$ cat config.mk
export PLATFORM = asap7
export DESIGN_NAME = bram_ddr3_mover
export DESIGN_NICKNAME = d
export VERILOG_FILES = /design/src/rtl/bram_ddr3_mover.sv
export SDC_FILE = /design/constraint.sdc
export NUM_CORES = 1
export LEC_CHECK = 0
export BUFFER_PORTS_ARGS = -buffer_cell BUFx2_ASAP7_75t_R
export CORE_ASPECT_RATIO = 0.5
export CORE_UTILIZATION = 40
export CORNER = TC
export CTS_BUF_LIST = BUFx8_ASAP7_75t_R
export CTS_CLUSTER_DIAMETER = 30
export DETAILED_ROUTE_END_ITERATION = 6
export GPL_TIMING_DRIVEN = 0
export SLEW_MARGIN = 15
export SYNTH_ARGS = -nofsm -noshare
export SYNTH_HDL_FRONTEND = slang
export SYNTH_SLANG_ARGS = --single-unit
$ cat constraint.sdc
# times in ps, capacitances in fF
create_clock -name clk -period 390 [get_ports clk]
set_clock_uncertainty 10 [all_clocks]
set_input_delay 39 -clock clk [delete_from_list [all_inputs] [get_ports clk]]
set_output_delay 39 -clock clk [all_outputs]
set_load 10 [all_outputs]
$ cat src/rtl/bram_ddr3_mover.sv
// ============================================================================
// Module   : bram_ddr3_mover
// Brief    : Copies word blocks between a local BRAM and a DDR3 app port.
//            Optional stall watchdog: BRAM_DDR3_MOVER_TIMEOUT_EN
// Revision : 1.0
// ============================================================================
`default_nettype none

module bram_ddr3_mover #(
    parameter int MEM_DEPTH  = 10,
    parameter int DATA_WIDTH = 32,
    parameter int ADDR_INC   = 8
) (
    input  logic                  clk,
    input  logic                  rst,
    input  logic                  i_start_wr,
    input  logic                  i_start_rd,
    input  logic [27:0]           i_ddr_addr,
    input  logic [MEM_DEPTH:0]    i_count,
    output logic                  o_busy,
    output logic                  o_done,
    output logic                  o_error,
    output logic                  o_bram_we,
    output logic [MEM_DEPTH-1:0]  o_bram_addr,
    output logic [DATA_WIDTH-1:0] o_bram_din,
    input  logic [DATA_WIDTH-1:0] i_bram_dout,
    output logic                  o_app_en,
    output logic [2:0]            o_app_cmd,
    output logic [27:0]           o_app_addr,
    input  logic                  i_app_rdy,
    output logic                  o_app_wdf_wren,
    output logic                  o_app_wdf_end,
    output logic [DATA_WIDTH-1:0] o_app_wdf_data,
    input  logic                  i_app_wdf_rdy,
    input  logic [DATA_WIDTH-1:0] i_app_rd_data,
    input  logic                  i_app_rd_data_valid
);

    localparam logic [2:0] ST_IDLE     = 3'd0;
    localparam logic [2:0] ST_WR_FETCH = 3'd1;
    localparam logic [2:0] ST_WR_LATCH = 3'd2;
    localparam logic [2:0] ST_WR_XFER  = 3'd3;
    localparam logic [2:0] ST_RD_XFER  = 3'd4;
    localparam logic [2:0] ST_DONE     = 3'd5;

    localparam logic [MEM_DEPTH:0]   CNT_ONE  = (MEM_DEPTH+1)'(1);
    localparam logic [MEM_DEPTH:0]   CNT_MAX  = {1'b1, {MEM_DEPTH{1'b0}}};
    localparam logic [MEM_DEPTH-1:0] PTR_ONE  = MEM_DEPTH'(1);
    localparam logic [27:0]          DDR_STEP = 28'(ADDR_INC);

    logic [2:0]            state_q, state_d;
    logic [MEM_DEPTH:0]    count_q, count_d;
    logic [MEM_DEPTH:0]    issued_q, issued_d;
    logic [MEM_DEPTH:0]    received_q, received_d;
    logic [27:0]           ddr_ptr_q, ddr_ptr_d;
    logic [MEM_DEPTH-1:0]  bram_ptr_q, bram_ptr_d;
    logic                  cmd_acc_q, cmd_acc_d;
    logic                  dat_acc_q, dat_acc_d;
    logic [DATA_WIDTH-1:0] wdf_data_q, wdf_data_d;

    logic                  cmd_hs;
    logic                  dat_hs;
    logic                  stall_fire;
    logic [MEM_DEPTH:0]    issued_inc;
    logic [MEM_DEPTH:0]    received_inc;

    assign cmd_hs         = o_app_en & i_app_rdy;
    assign dat_hs         = o_app_wdf_wren & i_app_wdf_rdy;
    assign issued_inc     = issued_q + CNT_ONE;
    assign received_inc   = received_q + CNT_ONE;
    assign o_app_wdf_end  = o_app_wdf_wren;
    assign o_app_wdf_data = wdf_data_q;

    // State register
    always_ff @(posedge clk or posedge rst) begin
        if (rst) begin
            state_q <= ST_IDLE;
        end else begin
            state_q <= state_d;
        end
    end

    always_ff @(posedge clk or posedge rst) begin
        if (rst) begin
            count_q    <= '0;
            issued_q   <= '0;
            received_q <= '0;
            ddr_ptr_q  <= '0;
            bram_ptr_q <= '0;
            cmd_acc_q  <= 1'b0;
            dat_acc_q  <= 1'b0;
            wdf_data_q <= '0;
        end else begin
            count_q    <= count_d;
            issued_q   <= issued_d;
            received_q <= received_d;
            ddr_ptr_q  <= ddr_ptr_d;
            bram_ptr_q <= bram_ptr_d;
            cmd_acc_q  <= cmd_acc_d;
            dat_acc_q  <= dat_acc_d;
            wdf_data_q <= wdf_data_d;
        end
    end

    // Next state and datapath
    always_comb begin
        state_d    = state_q;
        count_d    = count_q;
        issued_d   = issued_q;
        received_d = received_q;
        ddr_ptr_d  = ddr_ptr_q;
        bram_ptr_d = bram_ptr_q;
        cmd_acc_d  = cmd_acc_q;
        dat_acc_d  = dat_acc_q;
        wdf_data_d = wdf_data_q;
        case (state_q)
            ST_IDLE: begin
                if (i_start_wr || i_start_rd) begin
                    count_d    = (i_count > CNT_MAX) ? CNT_MAX : i_count;
                    ddr_ptr_d  = i_ddr_addr;
                    bram_ptr_d = '0;
                    issued_d   = '0;
                    received_d = '0;
                    cmd_acc_d  = 1'b0;
                    dat_acc_d  = 1'b0;
                    if (i_count == '0)   state_d = ST_DONE;
                    else if (i_start_wr) state_d = ST_WR_FETCH;
                    else                 state_d = ST_RD_XFER;
                end
            end
            ST_WR_FETCH: state_d = ST_WR_LATCH;
            ST_WR_LATCH: begin
                wdf_data_d = i_bram_dout;
                state_d    = ST_WR_XFER;
            end
            ST_WR_XFER: begin
                // Command and data channels complete independently; advance once both have.
                if ((cmd_acc_q || cmd_hs) && (dat_acc_q || dat_hs)) begin
                    cmd_acc_d  = 1'b0;
                    dat_acc_d  = 1'b0;
                    bram_ptr_d = bram_ptr_q + PTR_ONE;
                    ddr_ptr_d  = ddr_ptr_q + DDR_STEP;
                    issued_d   = issued_inc;
                    state_d    = (issued_inc == count_q) ? ST_DONE : ST_WR_FETCH;
                end else begin
                    cmd_acc_d = cmd_acc_q | cmd_hs;
                    dat_acc_d = dat_acc_q | dat_hs;
                end
            end
            ST_RD_XFER: begin
                if (cmd_hs) begin
                    issued_d  = issued_inc;
                    ddr_ptr_d = ddr_ptr_q + DDR_STEP;
                end
                if (i_app_rd_data_valid) begin
                    bram_ptr_d = bram_ptr_q + PTR_ONE;
                    received_d = received_inc;
                    if (received_inc == count_q) state_d = ST_DONE;
                end
            end
            ST_DONE: state_d = ST_IDLE;
            default: state_d = ST_IDLE;
        endcase
        if (stall_fire) begin
            state_d   = ST_DONE;
            cmd_acc_d = 1'b0;
            dat_acc_d = 1'b0;
        end
    end

    // Outputs
    always_comb begin
        o_busy         = (state_q != ST_IDLE);
        o_done         = 1'b0;
        o_bram_we      = 1'b0;
        o_bram_addr    = '0;
        o_bram_din     = '0;
        o_app_en       = 1'b0;
        o_app_cmd      = 3'b000;
        o_app_addr     = '0;
        o_app_wdf_wren = 1'b0;
        case (state_q)
            ST_WR_FETCH: o_bram_addr = bram_ptr_q;
            ST_WR_XFER: begin
                o_app_en       = ~cmd_acc_q;
                o_app_addr     = ddr_ptr_q;
                o_app_wdf_wren = ~dat_acc_q;
            end
            ST_RD_XFER: begin
                o_app_en   = (issued_q != count_q);
                o_app_cmd  = 3'b001;
                o_app_addr = ddr_ptr_q;
                if (i_app_rd_data_valid) begin
                    o_bram_we   = 1'b1;
                    o_bram_addr = bram_ptr_q;
                    o_bram_din  = i_app_rd_data;
                end
            end
            ST_DONE: o_done = 1'b1;
            default: ;
        endcase
    end

`ifdef BRAM_DDR3_MOVER_TIMEOUT_EN
    logic [15:0] stall_q, stall_d;
    logic        error_q, error_d;

    always_comb begin
        stall_d    = stall_q;
        error_d    = error_q;
        stall_fire = 1'b0;
        if (state_q == ST_IDLE || cmd_hs || dat_hs || i_app_rd_data_valid) begin
            stall_d = '0;
        end else if (stall_q == 16'hFFFF) begin
            stall_fire = 1'b1;
            stall_d    = '0;
            error_d    = 1'b1;
        end else begin
            stall_d = stall_q + 16'd1;
        end
    end

    always_ff @(posedge clk or posedge rst) begin
        if (rst) begin
            stall_q <= '0;
            error_q <= 1'b0;
        end else begin
            stall_q <= stall_d;
            error_q <= error_d;
        end
    end

    assign o_error = error_q;
`else
    assign stall_fire = 1'b0;
    assign o_error    = 1'b0;
`endif

endmodule

`default_nettype wire

### Word level (Yosys, flattened, before mapping)

Index checks and enable logic that the tools add are counted.

* register bits after elaboration: 108
* bits of input ports: 110

* add/sub/neg operators: 4
* magnitude comparators: 1
* eq/ne operators: 13
* mux-type cells: 39
* bitwise logic cells: 6
* reduce and logical (&&, ||, !) cells: 17

Operators by type and width (count)
* 28-bit two-way mux: 4
* 28-bit case mux with 3 select lines: 1
* 32-bit two-way mux: 2
* 11-bit two-way mux: 5
* 10-bit two-way mux: 4
* 11-bit case mux with 3 select lines: 1
* 10-bit case mux with 3 select lines: 1
* 28-bit by 4-bit adder with 28-bit output, second input constant: 1
* 11-bit by 1-bit adder with 11-bit output, second input constant: 2
* 11-bit equality test: 2
* 11-bit case mux with 2 select lines: 1
* 3-bit two-way mux: 7
* 10-bit case mux with 2 select lines: 1
* 3-bit case mux with 5 select lines: 1
* 4-bit AND reduction: 3
* 11-bit greater-than comparator, second input constant: 1
* 11-bit zero test: 1
* 11-bit inequality test: 1
* 10-bit by 1-bit adder with 10-bit output, second input constant: 1
* 2-bit inequality test, second input constant: 5
* 1-bit two-way mux: 8
* 3-bit by 2-bit equality test with 1-bit output, second input constant: 2
* 3-bit equality test, second input constant: 2
* 1-bit case mux with 2 select lines: 3
* other kinds (12): 20

### Logic depth before layout (Yosys ltp)

Gate-level depths: netlist (run 1).

* depth in word-level cells: 7
* depth in mapped cells: 9

### Least setup slack after synthesis (run 1)

Ideal clock, no wire load.

* path kind: register to output
* from: register state_q[0]
* to: output o_bram_din[12]
* data arrival time: 354.7 ps
* required time: 341.0 ps
* path slack: -13.7 ps
* stages on the path, launching flop included: 9
* buffers on the path: 2
* cell sequence: DFFASRHQNx1 -> AND2x2 -> NAND2x1 -> INVx2 -> NAND2x1 -> INVx2 -> BUFx3 -> BUFx2 -> AND2x2

* cells in the longest elaborated chain, start to end: 2

Ends and longest elaborated chain
* start, declared: RTL line 51 `logic [2:0] state_q, state_d;`
* start signal, assigned: RTL line 79 `state_q <= state_d;`
* 3-bit equality test: RTL line 182 `case (state_q)`
* 32-bit two-way mux: RTL line 182
* end, declared: RTL line 25 `output logic [DATA_WIDTH-1:0] o_bram_din,`

Every way passes these cells.

### Worst setup path in the final report (run 1)

* from: register state_q[1]
* to: output o_app_addr[6]

* cells in the longest elaborated chain, start to end: 3
* elaborated cells on any way between the ends: 4
* those cells by class: eq/ne: 2; mux: 1; reduce/logical: 1

Ends and longest elaborated chain
* 3-bit equality test or 3-bit by 2-bit equality test with 1-bit output (tied branches): RTL line 182
* 2-bit OR reduction (no source line) *
* 28-bit two-way mux *: RTL line 182
* end, declared: RTL line 29 `output logic [27:0] o_app_addr,`

Every way passes the cells marked *; elsewhere a longest branch is shown, timed or not.

==> results of run 1 <==
==> timing repair <==
action / CTS / global route
pin swaps: 3 / 0
gates resized for setup: 20 / 16
setup endpoints to repair: 59 / 26
hold endpoints to repair: 79 / 1
hold buffers: 51 / 1
setup buffers: 5 / 0
==> registers in the layout (all words and copies together), names as in the netlist <==
name and cells:
received_q 11, dat_acc_q 1, bram_ptr_q 10, issued_q 11
cmd_acc_q 1, count_q 11, o_app_wdf_data 32, state_q 3
ddr_ptr_q 28
==> worst paths after layout <==
| path | startpoint | end | slack, ps | cells after the start |
|---|---|---|---|---|
| setup / recovery | state_q[1]$_DFFE_PP0P_ | o_app_addr[6] | 12 | 7 |
| hold reg to reg | ddr_ptr_q[25]$_DFFE_PP0P_ | ddr_ptr_q[25]$_DFFE_PP0P_ | 47 | 1 |
| min in group asynchronous | rst | o_app_wdf_data[12]$_DFFE_PP0P_ | 15 | 4 |
| setup reg to reg | count_q[3]$_DFFE_PP0P_ | issued_q[8]$_DFFE_PP0P_ | 18 | 6 |
| max in group asynchronous | rst | cmd_acc_q$_DFFE_PP0P_ | 212 | 6 |
| hold / removal | i_count[7] | count_q[7]$_DFFE_PP0P_ | 3 | 3 |
==> layout make-up <==
cell class / instances / share of cell area
inverters: 87 / 0.0295
plain buffers: 49 / 0.0311
flip-flops and latches: 108 / 0.310
well taps: 82 / 0.0181
clock inverters: 6 / 0.00353
multi-input cells: 502 / 0.397
clock buffers: 10 / 0.0132
repair buffers: 277 / 0.161
tie cells: 111 / 0.0368
==> per-layer routing <==
metal | wire length [microns] | up-vias | track usage | share of wire
M1 | - | 3242 | - | -
M2 | 1040 | 4830 | 0.235 | 0.38
M3 | 1280 | 576 | 0.197 | 0.47
M4 | 294 | 122 | 0.0398 | 0.11
M5 | 104 | 2 | 0.0304 | 0.038
M6 | 1 | 0 | 0 | 0.00037
M7 | 0 | - | 0 | 0
==> power groups by stage <==
stage	Sequential (mW)	Combinational [mW]	Clock (mW)
6_report	0.630	1.22	0.212
2_1_floorplan	0.619	0.993	0
3_5_place_dp	0.639	1.20	0
3_3_place_gp	0.639	1.19	0
4_1_cts	0.630	1.21	0.216
5_1_grt	0.642	1.26	0.225
==> cells in the mapped netlist (all sizes together) <==
cell type	count	area (sq um)
DFFASRHQN	108	40.9
INV	87	3.83
AND2	62	5.42
OA21	58	5.92
BUF	52	4.14
NAND2	51	4.46
AO21	48	4.20
NOR2	36	3.15
AND3	33	2.89
OAI21	29	3.38
OA211	24	2.80
OR3	23	2.01
OR4	16	1.63
OR2	14	1.22
AO32	13	1.52
XNOR2	13	2.10
XOR2	13	2.08
AND4	11	1.12
AOI21	10	1.17
OR5	9	1.05
OAI22	8	1.17
NOR3	7	1.12
AO22	6	0.802
AOI22	5	0.729
AO221	4	0.598
OA222	3	0.525
AOI211	2	0.350
AND5	1	0.117
AO31	1	0.233
AOI221	1	0.204
NAND3	1	0.160
TIEHI	1	0.0437
TIELO	1	0.0437
==> metrics by stage <==
step                      hold slack, ps  TNS (ps)  worst slack, ps  instances
final                               3.27         0             12.5       1232
after global routing              0.0408         0            0.334       1232
after CTS                          0.205     -4.03            -1.18       1231
after detailed placement            47.1      -272            -22.1       1162
after global placement              46.6     -6813            -71.6       1160
after floorplan                     34.2         0             5.24        860
==> worst max-delay path, delay by kind of cell (launching register included) <==
family / cells / cell delay [ps]
flip-flops: 1 / 63
AND/OR/NAND/NOR: 4 / 99
buffers and inverters: 3 / 103
==> kinds of logic (layout without fill, tap and decap cells) <==
kind of cell              after synthesis  count (layout)  share of synthesized area
other                                   2             111                   0.000865
buffers and inverters                 139             429                     0.0789
AOI/OAI and AO/OA                     212             212                      0.233
and+or+nand+nor                       264             264                      0.241
DFF                                   108             108                      0.405
xor gates and xnor gates               26              26                     0.0414
==> layout by cell type, fill, tap and decap left out, types with 4 or more instances in the layout <==
| cell type | count |
|---|---|
| OA211x2 | 24 |
| BUFx3 | 40 |
| AO32x1 | 13 |
| OAI21x1 | 29 |
| OR3x1 | 23 |
| DFFASRHQNx1 | 108 |
| XOR2x2 | 13 |
| NOR3x1 | 7 |
| TIEHIx1 | 108 |
| AND2x2 | 62 |
| OA21x2 | 58 |
| XNOR2x2 | 12 |
| INVx2 | 5 |
| NOR2x1 | 35 |
| BUFx8 | 10 |
| NAND2x1 | 48 |
| OR4x1 | 16 |
| OAI22x1 | 8 |
| AO21x1 | 48 |
| AOI21x1 | 10 |
| AND3x1 | 33 |
| BUFx6f | 4 |
| OR2x2 | 14 |
| AND4x1 | 11 |
| AO22x1 | 5 |
| INVx1 | 83 |
| OR5x1 | 9 |
| BUFx2 | 279 |
| AOI22x1 | 5 |
==> metrics.yaml, run 1 <==
floorplan:
  die_h_microns: 13.2
  core_area_sq_um: 248
  rows: 41
  start_util: 0.408
  die_w_microns: 24.5
  io_pins: 222
  dieArea_sq_um: 324
status:
  outcome: "finished, final reports clean"
route:
  drc: 0
  wirelength_microns: 2720
  firstDrtPassIters: 4
  drt-wirelength-per-cell_microns: 2.21
  via_count: 8772
  drtAntennaViolNets: 0
  viasPerCell: 7.12
  dr.first_iter.drc_count: 165
global_route:
  grt_overflow: 0
  grt_max_degree: 41
  grt_use_total: 0.102
  grt_pass1_vias: 8240
  grt_pass1_wl_microns: 4230
cts:
  cts_tree: "done"
  h-tree-depth: 3
  cts_buffers: 9
  ctsLongestPathBuffers: 2
  cts.sinks: 108
  path_clk_slew_ps: 20
  cts-root-buf: "BUFx8"
  clk_latency_ps: 59
synth:
  synthesis.yosys.warnings: 1
  synthCells: 751
  syn-cell-area_sq_um: 101
  ys_seq_area_frac: 0.405
  syn_area_per_cell_sq_um: 0.135
  synth-seq-cells: 108
  synth_cell_type_count: 40
layout:
  synthToLayoutAreaGrowth_pct: 30.6
  nets: 1255
  nFillCells: 1351
  seq_area_sq_um: 40.9
  multiInputGateArea_sq_um: 52.4
  drive_gt1_frac: 0.469
  n_antenna_cell: 0
  fin_util: 0.532
  fin_area_sq_um: 132
critical_path:
  critPathSlowestCell: "DFFASRHQNx1"
  end_kind: "primary output"
  worstPathRequired_ps: 341
  crit_chain: "AND2x2 -> NAND2x2 -> BUFx3 -> AND2x2 -> BUFx3 -> NOR2x1 -> BUFx2"
  cp-start-kind: "flop"
  cp_max_fo: 10
  cp_slowest_stage_delay_ps: 63
  arrival_ps: 329
  crit_type: "flop to primary output"
placement:
  place_congestion: 0.588
  placed_area_sq_um: 125
  hpwl_microns: 2090
  io_buffers: 218
power:
  max-vdd-ir-drop_uv: 6840
  powerDensity_nw_per_um2: 15600
  p_sw_mw: 0.992
  clockPowerShare: 0.103
  pwr-share-seq: 0.306
  total_power_mw: 2.06
  p_leak_nw: 104
  comb_power_share: 0.592
  sw_frac_of_total: 0.481
  internal_power_mw: 1.07
sta:
  post-route-period-util: 0.968
  hold_viol: 0
  tightest_slew_ps: 89.5
  fmax_mhz: 2650
  slew_viol_final: 0
  slew_headroom: 0.720
  period_needed_ps: 378
  rsz0062_at_grt: "no"
  setup_viol: 0
flow_run:
  max_cap_viol_count: 0
hold_path:
  hold_class: "input pin to flop"
Power figures use the tool's default switching activity.
==> run 2: changes to the inputs <==
==> constraint.sdc (replaced) <==
# times in ps, capacitances in fF
create_clock -name clk -period 390 [get_ports clk]
set_clock_uncertainty 10 [all_clocks]
set_input_delay 78 -clock clk [delete_from_list [all_inputs] [get_ports clk]]
set_output_delay 78 -clock clk [all_outputs]
set_load 10 [all_outputs]
==> run 2 against run 1 <==
The run now ends with negative setup slack unresolved. Setup slack got worse by 16 ps. First-iteration DRC count grew 14%. Register-to-register slack worse by 10 ps. Fmax shrank 4.0%. Wire length up 1.4%. Count of clock-buffer cells in the layout stayed put. Sequential power about the same. Sequential share of layout area down 2.1 points. Flip-flop and latch count stayed put. Hold slack better by 16 ps. Clock power barely moved. Largest cell class unchanged. Highest routed layer is now M5.
==> metrics.yaml, run 2 (synthesized netlist as in run 1, its figures left out) <==
sta:
  hold_viol: 0  # unchanged
  hold-worst-slack_ps: 19.5  # was 3.27 ps
  slew_viol_final: 0  # unchanged
  setup_viol: 11  # was 0
  tightest_slew_ps: 84.7  # was 89.5 ps
  fmax_mhz: 2540  # was 2650 MHz
  slew_headroom: 0.735  # was 0.720
  post-route-period-util: 1.01  # was 0.968
  rsz0062_at_grt: "yes"  # was no
  fin_ws_ps: -3.17  # was 12.5 ps
  period_needed_ps: 393  # was 378 ps
flow_run:
  max_cap_viol_count: 0  # unchanged
floorplan:
  dieArea_sq_um: 324  # unchanged
  start_util: 0.408  # unchanged
  rows: 41  # unchanged
  die_w_microns: 24.5  # unchanged
  io_pins: 222  # unchanged
  core_area_sq_um: 248  # unchanged
  die_h_microns: 13.2  # unchanged
cts:
  clk_latency_ps: 59  # about the same
  ctsLongestPathBuffers: 2  # unchanged
  cts-root-buf: "BUFx8"  # unchanged
  cts_buffers: 9  # unchanged
  h-tree-depth: 3  # unchanged
  cts.sinks: 108  # unchanged
  cts_tree: "done"  # unchanged
  ctsHoldBuffers: 0  # was 51
  path_clk_slew_ps: 21  # was 20 ps
layout:
  drive_gt1_frac: 0.478  # was 0.469
  synthToLayoutAreaGrowth_pct: 40.0  # was 30.6%
  final_common_cell: "BUFx2"  # unchanged
  final_cell_mix: "181 x BUFx2, 108 x DFFASRHQNx1, 108 x TIEHIx1, 84 x INVx1, 61 x BUFx3"  # was 279 x BUFx2, 108 x DFFASRHQNx1, 108 x TIEHIx1, 83 x INVx1, 62 x AND2x2
  largest_reg_flops: 32  # unchanged
  n_antenna_cell: 0  # unchanged
  nets: 1248  # was 1,255
power:
  p_leak_nw: 127  # was 104 nW
  powerDensity_nw_per_um2: 15800  # was 15,600 nW/um^2
  max-vdd-ir-drop_uv: 8720  # was 6840 uV
  total_power_mw: 2.23  # was 2.06 mW
critical_path:
  cp-start-kind: "flop"  # unchanged
  end_kind: "primary output"  # unchanged
  regToRegEndpoint: "ddr_ptr_q[27]$_DFFE_PP0P_"  # was issued_q[8]$_DFFE_PP0P_
  reg2reg_from: "state_q[0]$_DFFE_PP0P_"  # was count_q[3]$_DFFE_PP0P_
  setup.worst_path.start: "state_q[0]$_DFFE_PP0P_"  # was state_q[1]$_DFFE_PP0P_
  cp-endpoint: "o_bram_din[18]"  # was o_app_addr[6]
  r2r_slack_ps: 8  # was 18 ps
  arrival_ps: 305  # was 329 ps
  crit_type: "flop to primary output"  # unchanged
  cp_max_fo: 6  # was 10
  rr_worst_depth: 10  # was 6
  worstPathRequired_ps: 302  # was 341 ps
route:
  wirelength_microns: 2760  # was 2720 microns
  dr.first_iter.drc_count: 188  # was 165
  drtAntennaViolNets: 0  # unchanged
  via_count: 8686  # was 8,772
  drt-wirelength-per-cell_microns: 2.25  # was 2.21 microns
  firstDrtPassIters: 4  # unchanged
  drc: 0  # unchanged
  viasPerCell: 7.09  # was 7.12
hold_path:
  hold_class: "input pin to asynchronous set/reset pin"  # was input pin to flop
global_route:
  grt_use_total: 0.103  # was 0.102
  grt_max_degree: 48  # was 41
  grt_pass1_vias: 8116  # was 8,240
  grt_pass1_wl_microns: 4260  # was 4230 microns
  grt_overflow: 0  # unchanged
status:
  outcome: "finished, violations left"  # was finished, final reports clean
  violations: "negative setup slack"
placement:
  place_congestion: 0.567  # was 0.588
  hpwl_microns: 2030  # was 2090 microns
  io_buffers: 218  # unchanged
[run 2: changes by cell type in the layout (fill, tap and decap cells not counted), sizes merged]
cell	previous run	this run
BUF	336	329
[run 2: where the power goes]
part / internal [mW] / switching (mW) / total, mW
logic: 0.620 / 0.775 / 1.39
registers: 0.492 / 0.135 / 0.627
clock network: 0.0942 / 0.119 / 0.213
total: 1.21 / 1.03 / 2.23
[run 2: cell type report]
cell class / count / area, sq um
flip-flops and latches: 108 / 40.9
clock inverters: 6 / 0.481
well taps: 82 / 2.39
clock buffers: 10 / 1.75
inverters: 87 / 3.95
fillers: 1380 / 107
repair buffers: 268 / 27.5
multi-input cells: 502 / 54.6
plain buffers: 51 / 5.19
tie cells: 111 / 4.86
[run 2: per-stage QoR]
| stage | cells | worst slack, ps | util | TNS (ps) | area, sq um |
|---|---|---|---|---|---|
| 2_1_floorplan | 860 | -7.39 | - | -169 | 106 |
| 3_3_place_gp | 1160 | -110 | 0.502 | -11615 | 124 |
| 3_5_place_dp | 1162 | -43.7 | 0.505 | -1072 | 125 |
| 4_1_cts | 1213 | -5.86 | 0.562 | -73.7 | 139 |
| 5_1_grt | 1225 | -14.3 | 0.571 | -381 | 142 |
| 6_report | 1225 | -3.17 | 0.571 | -30.3 | 142 |
[run 2: worst min-delay path by stage]
stage / startpoint / endpoint / slack (ps) / depth (start not counted)
finish: rst / o_app_wdf_data[1]$_DFFE_PP0P_ / 19 / 2
global route: rst / o_app_wdf_data[1]$_DFFE_PP0P_ / 18 / 2
CTS: rst / o_app_wdf_data[1]$_DFFE_PP0P_ / 17 / 2
detailed placement: ddr_ptr_q[25]$_DFFE_PP0P_ / ddr_ptr_q[25]$_DFFE_PP0P_ / 47 / 1
global placement: ddr_ptr_q[25]$_DFFE_PP0P_ / ddr_ptr_q[25]$_DFFE_PP0P_ / 46 / 1
floorplan: ddr_ptr_q[25]$_DFFE_PP0P_ / ddr_ptr_q[25]$_DFFE_PP0P_ / 45 / 1
[run 2: critical path: stages, from the launching register on]
cell,delay [ps]
DFFASRHQNx1,70
AND2x4,30
NAND2x2,20
INVx4,13
NAND2x2,15
INVx3,12
BUFx6f,22
BUFx12f,20
AND2x4,19
BUFx12f,19
[run 2: what timing repair did]
action,in CTS,in global routing
setup buffers,33,12
pin swaps,13,7
gates cloned,2,1
gates resized for setup,231,34
setup endpoints to repair,72,71
[run 2: per-layer routing]
layer  routed length, microns  global-route usage
M7                          0                   0
M6                          0                   0
M5                        105              0.0281
M4                        309              0.0447
M3                       1320               0.205
M2                       1020               0.228
